Note: the PDK is modified. The flow below ran on ASAP7 with modified .lib files, in which the cells' delays, pin capacitances and power were randomly rescaled. The results are therefore not those of the original ASAP7. The other PDK files (.lef, .gds, wire RC) are unchanged.

==> config.mk <==
export PLATFORM = asap7
export DESIGN_NAME = chart_sequencer
export DESIGN_NICKNAME = d
export VERILOG_FILES = /design/src/rtl/chart_sequencer.sv
export SDC_FILE = /design/constraint.sdc
export NUM_CORES = 1
export LEC_CHECK = 0
export BC_NLDM_LIB_FILES = /design/modified/asap7sc7p5t_AO_RVT_FF_nldm_211120.lib /design/modified/asap7sc7p5t_INVBUF_RVT_FF_nldm_220122.lib /design/modified/asap7sc7p5t_OA_RVT_FF_nldm_211120.lib /design/modified/asap7sc7p5t_SIMPLE_RVT_FF_nldm_211120.lib /design/modified/asap7sc7p5t_SEQ_RVT_FF_nldm_220123.lib
export BUFFER_PORTS_ARGS = -buffer_cell BUFx2_ASAP7_75t_R
export CORE_MARGIN = 2
export CORE_UTILIZATION = 45
export CORNER = BC
export DETAILED_ROUTE_END_ITERATION = 8
export PLACE_DENSITY_LB_ADDON = 0.08
export SYNTH_ARGS = -nofsm -noshare
export SYNTH_HDL_FRONTEND = slang
export SYNTH_SLANG_ARGS = --single-unit
==> constraint.sdc <==
# times in ps, capacitances in fF
create_clock -name clk -period 530 [get_ports clk]
set_clock_uncertainty 20 [all_clocks]
set_input_delay 26.5 -clock clk [delete_from_list [all_inputs] [get_ports clk]]
set_output_delay 26.5 -clock clk [all_outputs]
set_load 10 [all_outputs]
==> src/rtl/chart_sequencer.sv <==
// Chart playback sequencer: paces row steps by difficulty, walks the chart ROM
// address and runs the countdown / play / pause / drain / done game flow.
module chart_sequencer #(
  parameter int ADDR_W          = 16,
  parameter int OFS_W           = 14,
  parameter int BASE_DIV        = 2000000,
  parameter int DIV_STEP        = 100000,
  parameter int DIV_W           = 24,
  parameter int COUNTDOWN_STEPS = 16,
  parameter int DRAIN_ROWS      = 16
) (
  input  logic              clk,
  input  logic              rst_n,
  input  logic              start,
  input  logic              pause_toggle,
  input  logic              abort,
  input  logic [1:0]        chart_select,
  input  logic [3:0]        sw_difficulty,
  input  logic [OFS_W-1:0]  chart_len,
  output logic [ADDR_W-1:0] rom_addr,
  output logic              row_en,
  output logic              row_mask,
  output logic              game_state,
  output logic [2:0]        seq_state,
  output logic              done,
  output logic [OFS_W-1:0]  rows_left
);

  typedef enum logic [2:0] {
    S_IDLE      = 3'd0,
    S_COUNTDOWN = 3'd1,
    S_PLAY      = 3'd2,
    S_DRAIN     = 3'd3,
    S_PAUSE     = 3'd4,
    S_DONE      = 3'd5
  } state_t;

  localparam int PH_MAX = (COUNTDOWN_STEPS > DRAIN_ROWS) ? COUNTDOWN_STEPS : DRAIN_ROWS;
  localparam int PH_W   = $clog2(PH_MAX + 1);
  localparam logic [PH_W-1:0]  CD_LAST  = PH_W'(COUNTDOWN_STEPS - 1);
  localparam logic [PH_W-1:0]  DR_LAST  = PH_W'(DRAIN_ROWS - 1);
  localparam logic [PH_W-1:0]  PH_ONE   = PH_W'(1);
  localparam logic [DIV_W-1:0] DIV_BASE = DIV_W'(BASE_DIV);
  localparam logic [DIV_W-1:0] DIV_DEC  = DIV_W'(DIV_STEP);
  localparam logic [DIV_W-1:0] DIV_ONE  = DIV_W'(1);
  localparam logic [OFS_W-1:0] OFS_ONE  = OFS_W'(1);

  state_t             r_state;
  state_t             r_saved;
  logic [DIV_W-1:0]   r_div;
  logic [OFS_W-1:0]   r_ofs;
  logic [PH_W-1:0]    r_phase;
  logic [1:0]         r_sel;
  logic [3:0]         r_diff;
  logic [OFS_W-1:0]   r_len;
  logic [OFS_W-1:0]   r_rows_left;
  logic               r_done;

  logic [DIV_W-1:0]   w_last;
  logic               w_running;
  logic               w_step;

  assign w_last    = DIV_BASE - (DIV_W'(r_diff) * DIV_DEC) - DIV_ONE;
  assign w_running = (r_state == S_COUNTDOWN) || (r_state == S_PLAY) || (r_state == S_DRAIN);
  // A pause or abort landing on the terminal divider count swallows that step.
  assign w_step    = w_running && (r_div == w_last) && !pause_toggle && !abort;

  assign row_en     = w_step;
  assign row_mask   = w_step && (r_state == S_PLAY);
  assign game_state = !w_running;
  assign seq_state  = r_state;
  assign done       = r_done;
  assign rows_left  = r_rows_left;
  assign rom_addr   = ADDR_W'({r_sel, r_ofs});

  always_ff @(posedge clk or negedge rst_n) begin
    if (!rst_n) begin
      r_state     <= S_IDLE;
      r_saved     <= S_IDLE;
      r_div       <= '0;
      r_ofs       <= '0;
      r_phase     <= '0;
      r_sel       <= '0;
      r_diff      <= '0;
      r_len       <= '0;
      r_rows_left <= '0;
      r_done      <= 1'b0;
    end else if (abort) begin
      r_state     <= S_IDLE;
      r_saved     <= S_IDLE;
      r_div       <= '0;
      r_ofs       <= '0;
      r_phase     <= '0;
      r_sel       <= '0;
      r_diff      <= '0;
      r_len       <= '0;
      r_rows_left <= '0;
      r_done      <= 1'b0;
    end else begin
      r_done <= 1'b0;
      case (r_state)
        S_IDLE, S_DONE: begin
          if (start) begin
            r_sel       <= chart_select;
            r_diff      <= sw_difficulty;
            r_len       <= chart_len;
            r_rows_left <= chart_len;
            r_ofs       <= '0;
            r_div       <= '0;
            r_phase     <= '0;
            r_state     <= S_COUNTDOWN;
          end
        end
        S_PAUSE: begin
          if (pause_toggle) r_state <= r_saved;
        end
        S_COUNTDOWN, S_PLAY, S_DRAIN: begin
          if (pause_toggle) begin
            r_saved <= r_state;
            r_state <= S_PAUSE;
          end else if (r_div == w_last) begin
            r_div <= '0;
            case (r_state)
              S_COUNTDOWN: begin
                if (r_phase == CD_LAST) begin
                  r_phase <= '0;
                  r_state <= (r_len == '0) ? S_DRAIN : S_PLAY;
                end else begin
                  r_phase <= r_phase + PH_ONE;
                end
              end
              S_PLAY: begin
                r_rows_left <= r_rows_left - OFS_ONE;
                // Offset holds on the last row so the address stays inside this chart.
                if (r_ofs == r_len - OFS_ONE) r_state <= S_DRAIN;
                else                          r_ofs   <= r_ofs + OFS_ONE;
              end
              default: begin
                if (r_phase == DR_LAST) begin
                  r_phase <= '0;
                  r_state <= S_DONE;
                  r_done  <= 1'b1;
                end else begin
                  r_phase <= r_phase + PH_ONE;
                end
              end
            endcase
          end else begin
            r_div <= r_div + DIV_ONE;
          end
        end
        default: r_state <= S_IDLE;
      endcase
    end
  end

endmodule

==> asap7_excerpts/config.mk <==
# Excerpt of asap7/config.mk
# The design's config.mk overrides what is set with ?=.
export DONT_USE_CELLS          = *x1p*_ASAP7* *xp*_ASAP7*
export DONT_USE_CELLS          += SDF* ICG*
export IO_PLACER_H             ?= M4
export IO_PLACER_V             ?= M5
export MIN_ROUTING_LAYER       ?= M2
export MIN_CLK_ROUTING_LAYER   ?= M4
export MAX_ROUTING_LAYER       ?= M7
==> asap7_excerpts/tech.lef <==
# Excerpt of asap7/lef/asap7_tech_1x_201209.lef
LAYER M2
  TYPE ROUTING ;
  DIRECTION HORIZONTAL ;
  WIDTH 0.018 ;
  PITCH 0.045 0.036 ;
END M2
LAYER M3
  TYPE ROUTING ;
  DIRECTION VERTICAL ;
  PITCH 0.036 ;
  WIDTH 0.018 ;
END M3
LAYER M4
  TYPE ROUTING ;
  DIRECTION HORIZONTAL ;
  PITCH 0.048 ;
  WIDTH 0.024 ;
END M4
LAYER M5
  TYPE ROUTING ;
  DIRECTION VERTICAL ;
  PITCH 0.048 ;
  WIDTH 0.024 ;
END M5
LAYER M6
  TYPE ROUTING ;
  DIRECTION HORIZONTAL ;
  PITCH 0.064 ;
  WIDTH 0.032 ;
END M6
LAYER M7
  TYPE ROUTING ;
  DIRECTION VERTICAL ;
  PITCH 0.064 ;
  WIDTH 0.032 ;
  TYPE ROUTING ;
  DIRECTION VERTICAL ;
END M7
# Excerpt of asap7/lef/asap7sc7p5t_28_R_1x_220121a.lef
SITE asap7sc7p5t
  CLASS CORE ;
  SIZE 0.054 BY 0.270 ;
END asap7sc7p5t
==> asap7_excerpts/setRC.tcl <==
# Excerpt of asap7/setRC.tcl
# kohm/um and fF/um, for estimates until the routed wires are extracted.
set_layer_rc -layer M2 -resistance 4.62311E-02 -capacitance 1.84542E-01
set_layer_rc -layer M3 -resistance 3.63251E-02 -capacitance 1.53955E-01
set_layer_rc -layer M4 -resistance 2.03083E-02 -capacitance 1.89434E-01
set_layer_rc -layer M5 -resistance 1.93005E-02 -capacitance 1.71593E-01
set_layer_rc -layer M6 -resistance 1.18619E-02 -capacitance 1.76146E-01
set_layer_rc -layer M7 -resistance 1.25311E-02 -capacitance 1.47030E-01
set_wire_rc -signal -resistance 3.23151E-02 -capacitance 1.73323E-01
set_wire_rc -clock -resistance 5.13971E-02 -capacitance 1.44549E-01
==> asap7_excerpts/modified/cells.lib <==
/* modified .lib (not the original values) */
/* An excerpt, not the whole library; the values are the modified ones that the flow read. Cells:
   for some kinds of gate, the type with the most instances after synthesis of run 1. Some cells of
   the worst setup path after synthesis of run 1 are included. Some of that path's arcs have their
   delay table, with only the index points near the path's slews and loads. Of an arc's conditions,
   only those that set its delay on the path are kept. Further tables are examples, with their first
   few index points only. Units and nominal conditions, the same in each file, are given once.
   Everything else is left out. */
/* /design/modified/asap7sc7p5t_AO_RVT_FF_nldm_211120.lib (modified) */
library (asap7sc7p5t_AO_RVT_FF_nldm_211120) {
  delay_model : table_lookup;
  capacitive_load_unit (1,ff);
  leakage_power_unit : "1pW";
  time_unit : "1ps";
  voltage_unit : "1V";
  input_threshold_pct_fall : 50;
  input_threshold_pct_rise : 50;
  nom_voltage : 0.77;
  output_threshold_pct_fall : 50;
  output_threshold_pct_rise : 50;
  slew_lower_threshold_pct_fall : 10;
  slew_lower_threshold_pct_rise : 10;
  slew_upper_threshold_pct_fall : 90;
  slew_upper_threshold_pct_rise : 90;
  lu_table_template (delay_template_7x7_x1) {
    variable_1 : input_net_transition;
    variable_2 : total_output_net_capacitance;
  }
  power_lut_template (power_template_7x7_x1) {
    variable_1 : input_transition_time;
    variable_2 : total_output_net_capacitance;
  }
  cell (AO21x1_ASAP7_75t_R) {
    area : 0.08748;
    leakage_power () {
      value : 36.9068;
    }
    pin (Y) {
      direction : output;
      function : "(A1 * A2) + (B)";
      internal_power () {
        related_pin : "B";
        when : "(!A1 * !A2)";
        rise_power (power_template_7x7_x1) {
          index_1 ("5, 10");
          index_2 ("0.72, 1.44");
          values ( \
            "0.113352, 0.118685", \
            "0.10791, 0.112298" \
          );
        }
      }
    }
    pin (A1) {
      direction : input;
      capacitance : 0.409205;
    }
    pin (A2) {
      direction : input;
      capacitance : 0.418554;
    }
    pin (B) {
      direction : input;
      capacitance : 0.418746;
    }
  }
  cell (AOI211x1_ASAP7_75t_R) {
    area : 0.17496;
    pin (Y) {
      direction : output;
      function : "(!A1 * !B * !C) + (!A2 * !B * !C)";
      timing () {
        related_pin : "C";
        timing_sense : negative_unate;
        timing_type : combinational;
        when : "(!A1 * A2 * !B)";
        cell_rise (delay_template_7x7_x1) {
          index_1 ("5, 10");
          index_2 ("1.44, 2.88");
          values ( \
            "9.40499, 13.9513", \
            "10.4912, 15.055" \
          );
        }
      }
    }
    pin (A1) {
      direction : input;
      capacitance : 0.604408;
    }
    pin (A2) {
      direction : input;
      capacitance : 0.65802;
    }
    pin (B) {
      direction : input;
      capacitance : 0.643548;
    }
    pin (C) {
      direction : input;
      capacitance : 0.699389;
    }
  }
}
/* /design/modified/asap7sc7p5t_INVBUF_RVT_FF_nldm_220122.lib (modified) */
library (asap7sc7p5t_INVBUF_RVT_FF_nldm_211120) {
  lu_table_template (delay_template_7x7_x1) {
    variable_1 : input_net_transition;
    variable_2 : total_output_net_capacitance;
  }
  cell (BUFx2_ASAP7_75t_R) {
    area : 0.0729;
    leakage_power () {
      value : 41.7497;
    }
    pin (Y) {
      direction : output;
      function : "A";
      timing () {
        related_pin : "A";
        timing_sense : positive_unate;
        timing_type : combinational;
        cell_rise (delay_template_7x7_x1) {
          index_1 ("5, 10, 20");
          index_2 ("1.44, 2.88, 5.76");
          values ( \
            "11.9347, 14.0856, 17.8996", \
            "13.3688, 15.5142, 19.3305", \
            "15.9102, 18.0422, 21.8489" \
          );
        }
      }
    }
    pin (A) {
      direction : input;
      capacitance : 0.582812;
    }
  }
  cell (INVx1_ASAP7_75t_R) {
    area : 0.04374;
    leakage_power () {
      value : 29.6807;
    }
    pin (Y) {
      direction : output;
      function : "!A";
      timing () {
        related_pin : "A";
        timing_sense : negative_unate;
        timing_type : combinational;
        cell_rise (delay_template_7x7_x1) {
          index_1 ("10, 20");
          index_2 ("5.76, 11.52, 23.04");
          values ( \
            "18.169, 31.7426, 58.8431", \
            "21.3101, 34.8405, 61.8779" \
          );
        }
      }
    }
    pin (A) {
      direction : input;
      capacitance : 0.50595;
    }
  }
}
/* /design/modified/asap7sc7p5t_OA_RVT_FF_nldm_211120.lib (modified) */
library (asap7sc7p5t_OA_RVT_FF_nldm_211120) {
  lu_table_template (delay_template_7x7_x1) {
    variable_1 : input_net_transition;
    variable_2 : total_output_net_capacitance;
  }
  cell (OA211x2_ASAP7_75t_R) {
    area : 0.11664;
    leakage_power () {
      value : 92.2908;
    }
    pin (Y) {
      direction : output;
      function : "(A1 * B * C) + (A2 * B * C)";
      timing () {
        related_pin : "A1";
        timing_sense : positive_unate;
        timing_type : combinational;
        cell_fall (delay_template_7x7_x1) {
          index_1 ("5, 10, 20");
          index_2 ("1.44, 2.88");
          values ( \
            "17.8754, 20.1027", \
            "18.7056, 20.9438", \
            "20.4298, 22.6545" \
          );
        }
      }
    }
    pin (A1) {
      direction : input;
      capacitance : 0.546578;
    }
    pin (A2) {
      direction : input;
      capacitance : 0.576123;
    }
    pin (B) {
      direction : input;
      capacitance : 0.441387;
    }
    pin (C) {
      direction : input;
      capacitance : 0.451734;
    }
  }
}
/* /design/modified/asap7sc7p5t_SIMPLE_RVT_FF_nldm_211120.lib (modified) */
library (asap7sc7p5t_SIMPLE_RVT_FF_nldm_250407) {
  lu_table_template (delay_template_7x7) {
    variable_1 : input_net_transition;
    variable_2 : total_output_net_capacitance;
  }
  power_lut_template (power_template_7x7) {
    variable_1 : input_transition_time;
    variable_2 : total_output_net_capacitance;
  }
  cell (AND3x1_ASAP7_75t_R) {
    area : 0.08748;
    cell_leakage_power : 32.2411;
    leakage_power () {
      value : 32.2411;
    }
    pin (Y) {
      direction : output;
      function : "(A * B * C)";
      timing () {
        related_pin : "A";
        timing_sense : positive_unate;
        timing_type : combinational;
        cell_rise (delay_template_7x7) {
          index_1 ("5, 10, 20");
          index_2 ("0.72, 1.44, 2.88");
          values ( \
            "11.0637, 12.8619, 15.9323", \
            "11.9458, 13.7339, 16.7996", \
            "13.6942, 15.4917, 18.567" \
          );
        }
      }
      internal_power () {
        related_pin : "C";
        rise_power (power_template_7x7) {
          index_1 ("5, 10, 20");
          index_2 ("0.72, 1.44");
          values ( \
            "0.235381, 0.241773", \
            "0.228441, 0.234764", \
            "0.222001, 0.226138" \
          );
        }
      }
    }
    pin (A) {
      direction : input;
      capacitance : 0.535724;
    }
    pin (B) {
      direction : input;
      capacitance : 0.502207;
    }
    pin (C) {
      direction : input;
      capacitance : 0.529242;
    }
  }
  cell (MAJx2_ASAP7_75t_R) {
    area : 0.13122;
    cell_leakage_power : 90.0204;
    leakage_power () {
      value : 90.0204;
    }
    pin (Y) {
      direction : output;
      function : "(A * B) + (A * C) + (B * C)";
      timing () {
        related_pin : "A";
        timing_sense : positive_unate;
        timing_type : combinational;
        cell_rise (delay_template_7x7) {
          index_1 ("5, 10");
          index_2 ("1.44, 2.88, 5.76");
          values ( \
            "11.8895, 13.729, 16.8758", \
            "12.9229, 14.7595, 17.8986" \
          );
        }
      }
    }
    pin (A) {
      direction : input;
      capacitance : 0.435659;
    }
    pin (B) {
      direction : input;
      capacitance : 0.825462;
    }
    pin (C) {
      direction : input;
      capacitance : 0.71086;
    }
  }
  cell (NAND2x1_ASAP7_75t_R) {
    area : 0.08748;
    cell_leakage_power : 57.688;
    leakage_power () {
      value : 57.688;
    }
    pin (Y) {
      direction : output;
      function : "(!A) + (!B)";
      timing () {
        related_pin : "A";
        timing_sense : negative_unate;
        timing_type : combinational;
        cell_rise (delay_template_7x7) {
          index_1 ("5, 10, 20");
          index_2 ("0.72, 1.44");
          values ( \
            "5.58356, 7.02518", \
            "6.76367, 8.2139", \
            "8.8519, 10.5774" \
          );
        }
      }
    }
    pin (A) {
      direction : input;
      capacitance : 0.776866;
    }
    pin (B) {
      direction : input;
      capacitance : 0.777996;
    }
  }
  cell (NOR2x1_ASAP7_75t_R) {
    area : 0.08748;
    cell_leakage_power : 22.9365;
    leakage_power () {
      value : 22.9365;
    }
    pin (Y) {
      direction : output;
      function : "(!A * !B)";
      timing () {
        related_pin : "A";
        timing_sense : negative_unate;
        timing_type : combinational;
        cell_rise (delay_template_7x7) {
          index_1 ("5, 10");
          index_2 ("0.72, 1.44, 2.88");
          values ( \
            "6.24663, 7.9858, 11.3874", \
            "7.36866, 9.16334, 12.5819" \
          );
        }
      }
    }
    pin (A) {
      direction : input;
      capacitance : 0.773502;
    }
    pin (B) {
      direction : input;
      capacitance : 0.783975;
    }
  }
  cell (OR3x1_ASAP7_75t_R) {
    area : 0.08748;
    cell_leakage_power : 70.6225;
    leakage_power () {
      value : 70.6225;
    }
    pin (Y) {
      direction : output;
      function : "(A) + (B) + (C)";
    }
    pin (A) {
      direction : input;
      capacitance : 0.516419;
    }
    pin (B) {
      direction : input;
      capacitance : 0.484418;
    }
    pin (C) {
      direction : input;
      capacitance : 0.510552;
    }
  }
  cell (OR5x1_ASAP7_75t_R) {
    area : 0.11664;
    pin (Y) {
      direction : output;
      function : "(A) + (B) + (C) + (D) + (E)";
      timing () {
        related_pin : "C";
        timing_sense : positive_unate;
        timing_type : combinational;
        cell_fall (delay_template_7x7) {
          index_1 ("5, 10, 20");
          index_2 ("0.72, 1.44");
          values ( \
            "17.8405, 19.7486", \
            "18.4077, 20.3146", \
            "19.4845, 21.3898" \
          );
        }
      }
    }
    pin (A) {
      direction : input;
      capacitance : 0.448199;
    }
    pin (B) {
      direction : input;
      capacitance : 0.412758;
    }
    pin (C) {
      direction : input;
      capacitance : 0.411174;
    }
    pin (D) {
      direction : input;
      capacitance : 0.411495;
    }
    pin (E) {
      direction : input;
      capacitance : 0.443703;
    }
  }
  cell (TIEHIx1_ASAP7_75t_R) {
    area : 0.04374;
    cell_leakage_power : 0.838901;
    leakage_power () {
      value : 0.838901;
    }
    pin (H) {
      direction : output;
      function : "1";
    }
  }
  cell (XNOR2x2_ASAP7_75t_R) {
    area : 0.16038;
    cell_leakage_power : 71.0079;
    leakage_power () {
      value : 71.0079;
    }
    pin (Y) {
      direction : output;
      function : "(A * B) + (!A * !B)";
      timing () {
        related_pin : "A";
        timing_sense : negative_unate;
        timing_type : combinational;
        when : "!B";
        cell_fall (delay_template_7x7) {
          index_1 ("40, 80");
          index_2 ("1.44, 2.88");
          values ( \
            "29.2714, 31.6576", \
            "33.4105, 35.7917" \
          );
        }
      }
    }
    pin (A) {
      direction : input;
      capacitance : 0.919904;
    }
    pin (B) {
      direction : input;
      capacitance : 0.862189;
    }
  }
}
/* /design/modified/asap7sc7p5t_SEQ_RVT_FF_nldm_220123.lib (modified) */
library (asap7sc7p5t_SEQ_RVT_FF_nldm_220123) {
  lu_table_template (delay_template_7x7) {
    variable_1 : input_net_transition;
    variable_2 : total_output_net_capacitance;
  }
  power_lut_template (passive_power_template_7x1) {
    variable_1 : input_transition_time;
  }
  cell (DFFASRHQNx1_ASAP7_75t_R) {
    area : 0.37908;
    leakage_power () {
      value : 169.697;
    }
    pin (QN) {
      direction : output;
      function : "IQN";
      timing () {
        related_pin : "CLK";
        timing_sense : non_unate;
        timing_type : rising_edge;
        cell_fall (delay_template_7x7) {
          index_1 ("5, 10");
          index_2 ("0.72, 1.44, 2.88");
          values ( \
            "24.8352, 27.4997, 31.7945", \
            "25.8771, 28.545, 32.8403" \
          );
        }
      }
    }
    pin (CLK) {
      direction : input;
      capacitance : 0.367301;
      internal_power () {
        when : "(!D * !RESETN * !SETN * !QN)";
        rise_power (passive_power_template_7x1) {
          index_1 ("5, 10, 20");
          values ( \
            "0.32781, 0.323067, 0.318473" \
          );
        }
      }
    }
    pin (D) {
      direction : input;
      capacitance : 0.455103;
    }
    pin (RESETN) {
      direction : input;
      capacitance : 0.586124;
    }
    pin (SETN) {
      direction : input;
      capacitance : 0.850056;
    }
    ff (IQN,IQNN) {
      clear : "!SETN";
      clocked_on : "CLK";
      next_state : "!D";
      preset : "!RESETN";
    }
  }
}
Results with the modified .lib:
Cells and area after synthesis of run 1, for the excerpt's cell types
{"cell": "DFFASRHQNx1", "n": 84, "total_area_um2": 31.843}
{"cell": "INVx1", "n": 79, "total_area_um2": 3.455}
{"cell": "AND3x1", "n": 69, "total_area_um2": 6.036}
{"cell": "AO21x1", "n": 60, "total_area_um2": 5.249}
{"cell": "BUFx2", "n": 55, "total_area_um2": 4.010}
{"cell": "OR3x1", "n": 38, "total_area_um2": 3.324}
{"cell": "NAND2x1", "n": 33, "total_area_um2": 2.887}
{"cell": "NOR2x1", "n": 23, "total_area_um2": 2.012}
{"cell": "OA211x2", "n": 22, "total_area_um2": 2.566}
{"cell": "XNOR2x2", "n": 17, "total_area_um2": 2.726}
{"cell": "OR5x1", "n": 9, "total_area_um2": 1.050}
{"cell": "MAJx2", "n": 2, "total_area_um2": 0.262}
{"cell": "AOI211x1", "n": 1, "total_area_um2": 0.175}
{"cell": "TIEHIx1", "n": 1, "total_area_um2": 0.044}
{"cell": "types not in the excerpt (30)", "n": 217, "total_area_um2": 25.807}
{"cell": "all cells", "n": 710, "total_area_um2": 91.446}

Worst setup path after synthesis of run 1, arc by arc
OpenSTA, ideal clock, no wires.
{"block": "synth_path_start", "path_kind": "reg2reg", "launch_clk_at_ps": 0.0}
{"cell": "DFFASRHQNx1", "pins": "CLK -> QN", "edges": "rise -> fall", "input_transition_ps": 0.0, "fanout": 4, "load_cap_fF": 1.95, "cell_delay_ps": 28.0}
{"cell": "INVx1", "pins": "A -> Y", "edges": "fall -> rise", "input_transition_ps": 14.8, "fanout": 5, "load_cap_fF": 12.45, "cell_delay_ps": 35.4}
{"cell": "XNOR2x2", "pins": "A -> Y", "edges": "rise -> fall", "input_transition_ps": 67.8, "fanout": 1, "load_cap_fF": 0.55, "cell_delay_ps": 30.7}
{"cell": "OA211x2", "pins": "A1 -> Y", "edges": "fall -> fall", "input_transition_ps": 7.1, "fanout": 2, "load_cap_fF": 1.43, "cell_delay_ps": 18.2}
{"cell": "OR5x1", "pins": "C -> Y", "edges": "fall -> fall", "input_transition_ps": 9.0, "fanout": 1, "load_cap_fF": 0.70, "cell_delay_ps": 18.2}
{"cell": "AOI211x1", "pins": "C -> Y", "edges": "fall -> rise", "input_transition_ps": 6.7, "fanout": 4, "load_cap_fF": 2.45, "cell_delay_ps": 13.0}
{"cell": "BUFx3", "pins": "A -> Y", "edges": "rise -> rise", "input_transition_ps": 22.9, "fanout": 10, "load_cap_fF": 7.32, "cell_delay_ps": 20.8}
{"cell": "OA31x2", "pins": "A3 -> Y", "edges": "rise -> rise", "input_transition_ps": 16.7, "fanout": 1, "load_cap_fF": 0.29, "cell_delay_ps": 15.5}
{"cell": "AO22x1", "pins": "B1 -> Y", "edges": "rise -> rise", "input_transition_ps": 5.1, "fanout": 1, "load_cap_fF": 0.58, "cell_delay_ps": 11.9}
{"cell": "BUFx2", "pins": "A -> Y", "edges": "rise -> rise", "input_transition_ps": 7.9, "fanout": 1, "load_cap_fF": 0.46, "cell_delay_ps": 11.3}
{"block": "synth_capture", "arrival_time_ps": 203.0, "t_required_ps": 500.2, "path_slack_ps": 297.1}

Results with the modified .lib:
==> out/results.tsv, run 1 <==
metric	value	unit
H-tree levels	3	
MaxCap Viol Count	0	
Mapped Cells	710	
Pins Over Slew Limit	0	
WL M2	808	um
largest net degree at the start of global routing	85	
unrepaired setup endpoints after global routing	no	
R2R depth	8	
Design Area, Final	102	um^2
largest cells by area after synthesis	DFFASRHQNx1 35%, AND3x1 6.6%, AO21x1 5.7%, BUFx2 4.4%, INVx1 3.8%	
Power Dens Cells	10900	mW/mm^2
Gate power share	61.2	%
Overflow after GRT	0	
Slowest-stage cell, CP	DFFASRHQNx1	
first-pass GRT wire length	3.36	mm
Initial Util	45.9	%
WL M3	1.11	mm
Hold Crit Depth	5	
hold_sp	sw_difficulty[2]	
Slew @ Worst Pin	219	ps
status	finished, final reports clean	
synth warn	1	
nets	872	
Core ar.	199	um^2
Final Wtd Congestion	0.573	
Reg area	31.8	um^2
post-synthesis compound-gate area fraction	21.6	%
Sum Neg Setup Slack	0	ps
WS Path Type	flop to output pin	
clock sink count	84	
xor and xnor area share after synthesis	6.55	%
Worst Path Arrival	262	ps
FF-to-FF setup slack	228	ps
vias in the first global route	6512	
residual DRC count	0	
clock power share	10.1	%
Internal Dissipation	0.542	mW
Cell variety after synth	44	
Die Ht	18.3	um
Die W	18.3	um
Peak Freq	3240	MHz
simple-gate area share of the yosys netlist	26.1	%
CTS tree	done	
# fillers	1101	
Post-DP HPWL	1.56	mm
post-synthesis adder-cell area fraction	0.287	%
VDD IR-drop max	2.66	mV
Synth Flop Type	DFFASRHQNx1	
layout cell share with drive strength beyond 1	31.5	%
Yosys top cell by area	DFFASRHQNx1	
Clock transition at path regs	15	ps
Min-Delay Endpoint	r_diff[2]	
fin crit share	58.3	%
Post-DP Area	96.6	um^2
Final Critical Period	309	ps
Area growth syn-to-layout	11.7	%
# IOs	62	
Rel. slew slack	31.7	%
post-route antenna net violation count	0	
Root Driver	BUFx4	
CP max stage delay	57	ps
CP bufs+invs	2	
M4 wire length	155	um
worst skew pair latency	45	ps
Reg-to-Reg End	rows_left[4]	
Critical Path RT	484	ps
share of power burned in registers	28.7	%
routed length per instance	2.24	um
RR Startpoint	r_diff[2]	
routed wire length	2.14	mm
Pre-antenna DRT Iters	4	
sequential fraction of the synthesis area	34.8	%
worst min path class	primary input to flop	
Mapped Area	91.4	um^2
final setup vio count	0	
Die Footprint	333	um^2
ys async rst share	100	%
postcts setup bufs	0	
Switch Pwr	0.575	mW
Leakage	34.8	nW
global-route usage over all layers	7.59	%
input/output buffers	61	
Most common cell on crit path	OA211x2	
Worst setup EP type	output pin	
ant diodes	0	
crit path launch	r_diff[2]	
Net Sw Frac	51.5	%
largest family of logic cells by synthesized area	simple AND/OR/NAND/NOR gates	
post-cts sizing count	0	
vias per cell	7.39	
Critical Path Start Type	flop	
Top Family by Delay on Critical Path	compound AO/OA/AOI/OAI gates	
DRT iter0 DRCs	192	
Yosys top cell area share	34.8	%
area taken by multi-input logic gates	49.9	um^2
mean post-synth cell area	0.129	um^2
CP max FO	18	
critical-path cell list	INVx2 > OA211x2 > AO221x1 > XOR2x2 > OA211x2 > AND4x1 > AND3x1 > BUFx2	
CTS buffer count	9	
row cnt	52	
routed via count	7065	
post-synthesis register bit count	84	
CTS Buffer Depth	2	
final hold vios	0	
## cells in the mapped netlist, drive strengths merged, types with 2 or more instances
cell and n:
OAI21 22, BUF 73, DFFASRHQN 84, OA31 4
OA211 22, NAND3 3, OR2 10, OA21 21
AND4 17, OA22 2, NOR2 23, XOR2 17
AND5 7, AO21 60, AO31 2, AND2 32
INV 82, AO32 16, AOI21 9, OAI22 4
OR3 38, OR4 10, NOR3 3, MAJ 2
OR5 9, XNOR2 20, AO22 8, AND3 69
AO221 2, NAND2 34
## through the flow
step | instances | power [mW] | util (%) | hold slack (ps) | setup slack (ps)
2_1_floorplan | 793 | 0.956 | - | -4.99 | 297
3_3_place_gp | 886 | 0.987 | 48.4 | 8.94 | 242
3_5_place_dp | 886 | 0.993 | 48.4 | 8.83 | 235
4_1_cts | 954 | 1.12 | 51.2 | 0.127 | 220
5_1_grt | 956 | 1.17 | 51.2 | 0.352 | 213
6_report | 956 | 1.12 | 51.2 | 3.07 | 221
## routing by layer
metal	vias up	GRT usage, %	share of wire, %
M3	393	16.1	52
M5	0	2.00	3.2
M2	3969	17.0	38
M4	63	1.65	7.2
M7	-	0	0
M1	2640	-	-
M6	0	0	0
## worst register-to-register path: stages (launching register included)
cell and delay, ps:
DFFASRHQNx1 57, INVx2 23, OA211x2 26, AO221x1 19
XOR2x2 24, AND5x2 19, AO21x1 62, NAND2x1 33
OAI21x1 11
## state kept, by name, indices dropped and copies added, names as in the netlist
register,count
r_ofs,14
rows_left,14
r_div,24
r_sel,2
r_phase,5
seq_state,3
r_diff,4
r_len,14
done,1
r_saved,3
## kinds of logic (layout without fill, tap and decap cells)
family | after synthesis | count (layout)
AO/OA/AOI/OAI | 176 | 176
XOR/XNOR | 37 | 37
adder cells (fa/ha/maj) | 2 | 2
buffers and inverters | 155 | 214
flip-flops | 84 | 84
other | 1 | 84
AND/OR/NAND/NOR | 255 | 255
## layout make-up
class | instances | area share [%]
clock buffer | 12 | 1.24
clock inverter | 4 | 0.343
inverter | 82 | 3.55
multi-input combinational | 470 | 48.8
sequential | 84 | 31.2
tap | 104 | 2.97
tie | 84 | 3.60
timing repair buffer | 116 | 8.29
## worst max path at each step
stage	endpoint	slack, ps	cells past startpoint
2_1_floorplan	r_ofs[4]	297	9
3_3_place_gp	rows_left[4]	242	8
3_5_place_dp	rows_left[4]	235	8
4_1_cts	row_mask	220	8
5_1_grt	row_mask	213	8
6_report	row_mask	221	8
## placed cells by master (no fill, tap or decap), types with 4 or more instances in the layout
master	count
DFFASRHQNx1	84
OR2x2	10
OAI22x1	4
TIEHIx1	84
XOR2x2	16
BUFx2	115
OR4x1	10
AND4x1	17
AND2x2	31
AND5x1	6
XNOR2x2	17
OR3x1	38
NOR2x1	23
INVx1	79
AO22x1	8
AO21x1	60
AO32x1	16
OA21x2	21
BUFx4	9
OA31x2	4
OAI21x1	22
AOI21x1	9
OR5x1	9
NAND2x1	33
OA211x2	22
AND3x1	69
## timing repair
action	CTS	global route
hold buffers	52	2
endpoints found under the hold margin	38	2
setup endpoints to repair	0	0
## power by group through the flow
stage,clock [mW],combinational [mW],sequential [mW]
floorplan,0,0.669,0.287
global placement,0,0.664,0.323
detailed placement,0,0.668,0.325
CTS,0.116,0.681,0.320
global route,0.123,0.716,0.327
finish,0.113,0.684,0.321
No activity file was read; power rests on OpenSTA's default activity.
==> inputs of run 2 (changes only) <==
==> constraint.sdc (replaced) <==
# times in ps, capacitances in fF
create_clock -name clk -period 319 [get_ports clk]
set_clock_uncertainty 20 [all_clocks]
set_input_delay 15.95 -clock clk [delete_from_list [all_inputs] [get_ports clk]]
set_output_delay 15.95 -clock clk [all_outputs]
set_load 10 [all_outputs]
Results with the modified .lib:
==> out/results.tsv, run 2 (synthesized netlist as in run 1, its figures left out) <==
metric	value	unit
status	finished, final reports clean	
non-filler cells, final	986	
Die Ht	18.3	um
Worst Path Arrival	258	ps
Sum Neg Setup Slack	0	ps
DRT iter0 DRCs	184	
routed via count	7260	
Slew @ Worst Pin	108	ps
ant diodes	0	
vias per cell	7.36	
Final Critical Period	294	ps
vias in the first global route	6568	
Most common cell on crit path	OA211x2	
WL M3	1.12	mm
Pre-antenna DRT Iters	4	
Slowest-stage cell, CP	DFFASRHQNx1	
CTS Buffer Depth	2	
Die Footprint	333	um^2
Root Driver	BUFx4	
postcts setup bufs	0	
area taken by multi-input logic gates	49.9	um^2
CP max FO	18	
Clock transition at path regs	17	ps
Overflow after GRT	0	
Final Wtd Congestion	0.572	
residual DRC count	0	
largest net degree at the start of global routing	63	
unrepaired setup endpoints after global routing	no	
Leakage	35.5	nW
# fillers	1118	
M4 wire length	169	um
worst skew pair latency	44	ps
Rel. slew slack	66.3	%
Post-DP HPWL	1.54	mm
CTS tree	done	
worst min path class	primary input to asynchronous set/reset pin	
RR Startpoint	r_diff[3]	
VDD IR-drop max	4.05	mV
Area growth syn-to-layout	14.1	%
Initial Util	45.9	%
crit path launch	r_diff[2]	
WS Path Type	flop to output pin	
Pins Over Slew Limit	0	
Design Area, Final	104	um^2
fin crit share	92.2	%
most common cell after layout, fill and taps aside	BUFx2	
Critical Path RT	283	ps
nets	902	
CP bufs+invs	2	
max FFs per register	24	
CTS buffer count	9	
routed wire length	2.14	mm
CP max stage delay	55	ps
layout cell share with drive strength beyond 1	33.7	%
WL M2	793	um
Die W	18.3	um
clock sink count	84	
most frequent cells in the layout	142 x BUFx2, 84 x DFFASRHQNx1, 84 x TIEHIx1, 80 x INVx1, 69 x AND3x1	
post-route antenna net violation count	0	
Most flops, register	r_div	
final setup vio count	0	
Reg area	31.8	um^2
input/output buffers	61	
row cnt	52	
MaxCap Viol Count	0	
H-tree levels	3	
Core Util, Final	52.3	%
Power Dens Cells	17900	mW/mm^2
Core ar.	199	um^2
global-route usage over all layers	7.60	%
Top Family by Delay on Critical Path	compound AO/OA/AOI/OAI gates	
Peak Freq	3400	MHz
critical-path cell list	INVx2 > OA211x2 > AO221x1 > XOR2x2 > OA211x2 > AND4x1 > AND3x1 > BUFx2	
# IOs	62	
first-pass GRT wire length	3.39	mm
final hold vios	0	
Post-DP Area	96.9	um^2
Cells after DPL	889	
routed length per instance	2.17	um
Worst setup EP type	output pin	
Critical Path Start Type	flop	
-- run 2: changes by cell type in the layout (fill, tap and decap cells not counted), sizes merged --
| cell | change |
|---|---|
| BUF | +30 |
-- run 2: area by class of cell --
type / instances / share of cell area (%)
clock buffers: 12 / 1.22
multi-input cells: 470 / 47.8
repair buffers: 146 / 10.3
tie cells: 84 / 3.52
inverters: 82 / 3.48
well taps: 104 / 2.91
clock inverters: 4 / 0.265
flip-flops and latches: 84 / 30.5
-- run 2: worst reg2reg max path, delay by kind of cell, from the launching register on --
family / cells / stage delay, ps
simple gates: 3 / 69
xor+xnor: 3 / 63
flops: 1 / 59
buf+inv: 2 / 42
compound gates: 2 / 21
-- run 2: path summary, 6_finish.rpt --
check	depth (start not counted)	slack, ps	end
worst max-delay path	8	25	row_mask
worst min-delay path	5	0.7	r_phase[3]
worst max register to register	10	37	rows_left[12]
worst min register to register	1	8	done
max in group asynchronous	6	227	r_div[18]
min in group clk	5	2	rows_left[1]
-- run 2: report_power, final --
| part | internal [mW] | switching [mW] | leakage, nW |
|---|---|---|---|
| Combinational | 0.450 | 0.705 | 27.1 |
| Sequential | 0.398 | 0.133 | 7.76 |
| Clock | 0.0678 | 0.116 | 0.633 |
-- run 2: per-layer routing --
layer	global-route usage (%)	part of all wire (%)	up-vias
M2	16.5	37	4082
M7	0	0	-
M6	0	0	0
M3	16.4	52	412
M1	-	-	2701
M4	1.75	7.9	65
M5	1.94	2.9	0
-- run 2: metrics by stage --
| stage | total power, mW | hold WS, ps | setup WS (ps) |
|---|---|---|---|
| 3_3_place_gp | 1.64 | 8.67 | 58.0 |
| 5_1_grt | 1.95 | 0.190 | 14.2 |
| 2_1_floorplan | 1.59 | -15.5 | 86.1 |
| 3_5_place_dp | 1.65 | 8.98 | 54.6 |
| 4_1_cts | 1.87 | 0.500 | 23.6 |
| 6_report | 1.87 | 0.676 | 24.9 |
-- run 2: what timing repair did --
| action | 4_1_cts | 5_1_grt |
|---|---|---|
| gates resized for setup | 0 | 0 |
| hold buffers | 81 | 0 |
| endpoints found under the hold margin | 128 | 0 |
==> inputs of run 3 (changes only) <==
--- a/config.mk
+++ b/config.mk
@@ -8,10 +8,11 @@
 export BC_NLDM_LIB_FILES = /design/modified/asap7sc7p5t_AO_RVT_FF_nldm_211120.lib /design/modified/asap7sc7p5t_INVBUF_RVT_FF_nldm_220122.lib /design/modified/asap7sc7p5t_OA_RVT_FF_nldm_211120.lib /design/modified/asap7sc7p5t_SIMPLE_RVT_FF_nldm_211120.lib /design/modified/asap7sc7p5t_SEQ_RVT_FF_nldm_220123.lib
 export BUFFER_PORTS_ARGS = -buffer_cell BUFx2_ASAP7_75t_R
 export CORE_MARGIN = 2
-export CORE_UTILIZATION = 45
+export CORE_UTILIZATION = 55
 export CORNER = BC
 export DETAILED_ROUTE_END_ITERATION = 8
 export PLACE_DENSITY_LB_ADDON = 0.08
+export SKIP_CTS_REPAIR_TIMING = 1
 export SYNTH_ARGS = -nofsm -noshare
 export SYNTH_HDL_FRONTEND = slang
 export SYNTH_SLANG_ARGS = --single-unit
Results with the modified .lib:
==> out/results.tsv, run 3 (synthesized netlist as in run 1, its figures left out) <==
metric	value	unit
Post-DP HPWL	1.47	mm
largest net degree at the start of global routing	85	
fin crit share	92.8	%
Worst Path Arrival	260	ps
Leakage	35.3	nW
unrepaired setup endpoints after global routing	no	
status	finished, final reports clean	
share of power burned in registers	28.5	%
most common cell after layout, fill and taps aside	BUFx2	
Pins Over Slew Limit	0	
row cnt	47	
grt M3 use	16.4	%
routed via count	7280	
Sum Neg Setup Slack	0	ps
Critical Path Start Type	flop	
pre-CTS WS	54.2	ps
WS Path Type	flop to output pin	
max FFs per register	24	
input/output buffers	61	
Gate power share	61.5	%
CTS buffer count	9	
Reg area	31.8	um^2
vias per cell	7.52	
Worst setup EP type	output pin	
Die Footprint	285	um^2
Power Dens Cells	18100	mW/mm^2
clock power share	10.0	%
non-filler cells, final	968	
area taken by multi-input logic gates	49.9	um^2
Cells after DPL	877	
# fillers	883	
Most Crowded Layer GR	M2	
RR Startpoint	r_diff[2]	
routed length per instance	2.14	um
vias in the first global route	6117	
residual DRC count	0	
H-tree levels	3	
R2R depth	10	
Clock transition at path regs	16	ps
clock sink count	84	
Setup WS post-layout	23.0	ps
Final Critical Period	296	ps
Die W	16.9	um
routed wire length	2.07	mm
Overflow after GRT	0	
Reg-to-Reg End	rows_left[4]	
FF-to-FF setup slack	29	ps
Net Sw Frac	51.1	%
Rel. slew slack	30.6	%
first-pass GRT wire length	3.11	mm
Root Driver	BUFx4	
Core ar.	162	um^2
Switch Pwr	0.957	mW
Initial Util	56.3	%
Die Ht	16.9	um
Final Wtd Congestion	0.580	
post-route antenna net violation count	0	
MaxCap Viol Count	0	
Core Util, Final	63.7	%
Slew @ Worst Pin	222	ps
# IOs	62	
ant diodes	0	
VDD IR-drop max	3.89	mV
CP max stage delay	55	ps
DRT iter0 DRCs	195	
crit path launch	r_diff[2]	
final hold slack	0.605	ps
worst skew pair latency	44	ps
worst min path class	primary input to flop	
nets	894	
Worst setup endpoint	row_mask	
Slowest-stage cell, CP	DFFASRHQNx1	
critical-path cell list	INVx2 > OA211x2 > AO221x1 > XOR2x2 > OA211x2 > AND4x1 > AND3x1 > BUFx2	
Internal Dissipation	0.915	mW
Most flops, register	r_div	
CP max FO	18	
layout cell share with drive strength beyond 1	33.1	%
Area growth syn-to-layout	13.1	%
global-route usage over all layers	8.30	%
Pre-antenna DRT Iters	4	
Peak Freq	3380	MHz
Most common cell on crit path	OA211x2	
CTS Buffer Depth	2	
CTS tree	done	
M4 usage	2.45	%
final hold vios	0	
most frequent cells in the layout	136 x BUFx2, 84 x DFFASRHQNx1, 84 x TIEHIx1, 80 x INVx1, 69 x AND3x1	
Critical Path RT	283	ps
final setup vio count	0	
GRT M2 Usage	19.6	%
==> run 3: cell count changes in the layout (fill, tap and decap cells not counted) <==
cell    previous run  this run
BUFx2            142       136
BUFx3              3         2
BUFx4f             0         2
BUFx5              3         2
BUFx6f             1         0
INVx3              2         1
==> run 3: metal layers <==
layer / part of all wire [%] / wire [um]
M6: 0 / 0
M2: 36 / 740
M3: 49 / 1020
M5: 3.1 / 65
M7: 0 / 0
M4: 12 / 242
==> run 3: critical path, delay by kind of cell, from the launching register on <==
kind	cells	cell delay (ps)
flops	1	55
buf+inv	2	45
simple gates	2	29
xor+xnor	1	23
compound gates	3	59
==> run 3: worst min path at each step <==
stage	startpoint	to	slack (ps)	depth (start not counted)
3_3_place_gp	rows_left[12]	rows_left[12]	9	1
5_1_grt	pause_toggle	r_saved[2]	0.7	5
3_5_place_dp	r_phase[4]	done	9	1
2_1_floorplan	rst_n	done	-16	0
4_1_cts	chart_len[12]	rows_left[12]	-35	3
6_report	abort	r_saved[2]	0.6	4
==> run 3: area by class of cell <==
type | instances | share of cell area [%]
inverters | 82 | 3.51
clock inverters | 3 | 0.197
clock buffers | 13 | 1.34
tie cells | 84 | 3.55
flip-flops and latches | 84 | 30.8
well taps | 94 | 2.65
repair buffers | 138 | 9.75
multi-input cells | 470 | 48.2
==> run 3: power by group through the flow <==
stage / registers, mW / clock network, mW / logic (mW)
2_1_floorplan: 0.477 / 0 / 1.11
3_3_place_gp: 0.535 / 0 / 1.09
3_5_place_dp: 0.538 / 0 / 1.10
4_1_cts: 0.531 / 0.189 / 1.10
5_1_grt: 0.541 / 0.200 / 1.20
6_report: 0.533 / 0.188 / 1.15
==> run 3: per-stage QoR <==
step,power (mW),area [um^2]
4_1_cts,1.82,98.0
3_3_place_gp,1.63,96.4
5_1_grt,1.94,103
6_report,1.87,103
3_5_place_dp,1.64,96.4
2_1_floorplan,1.59,95.1
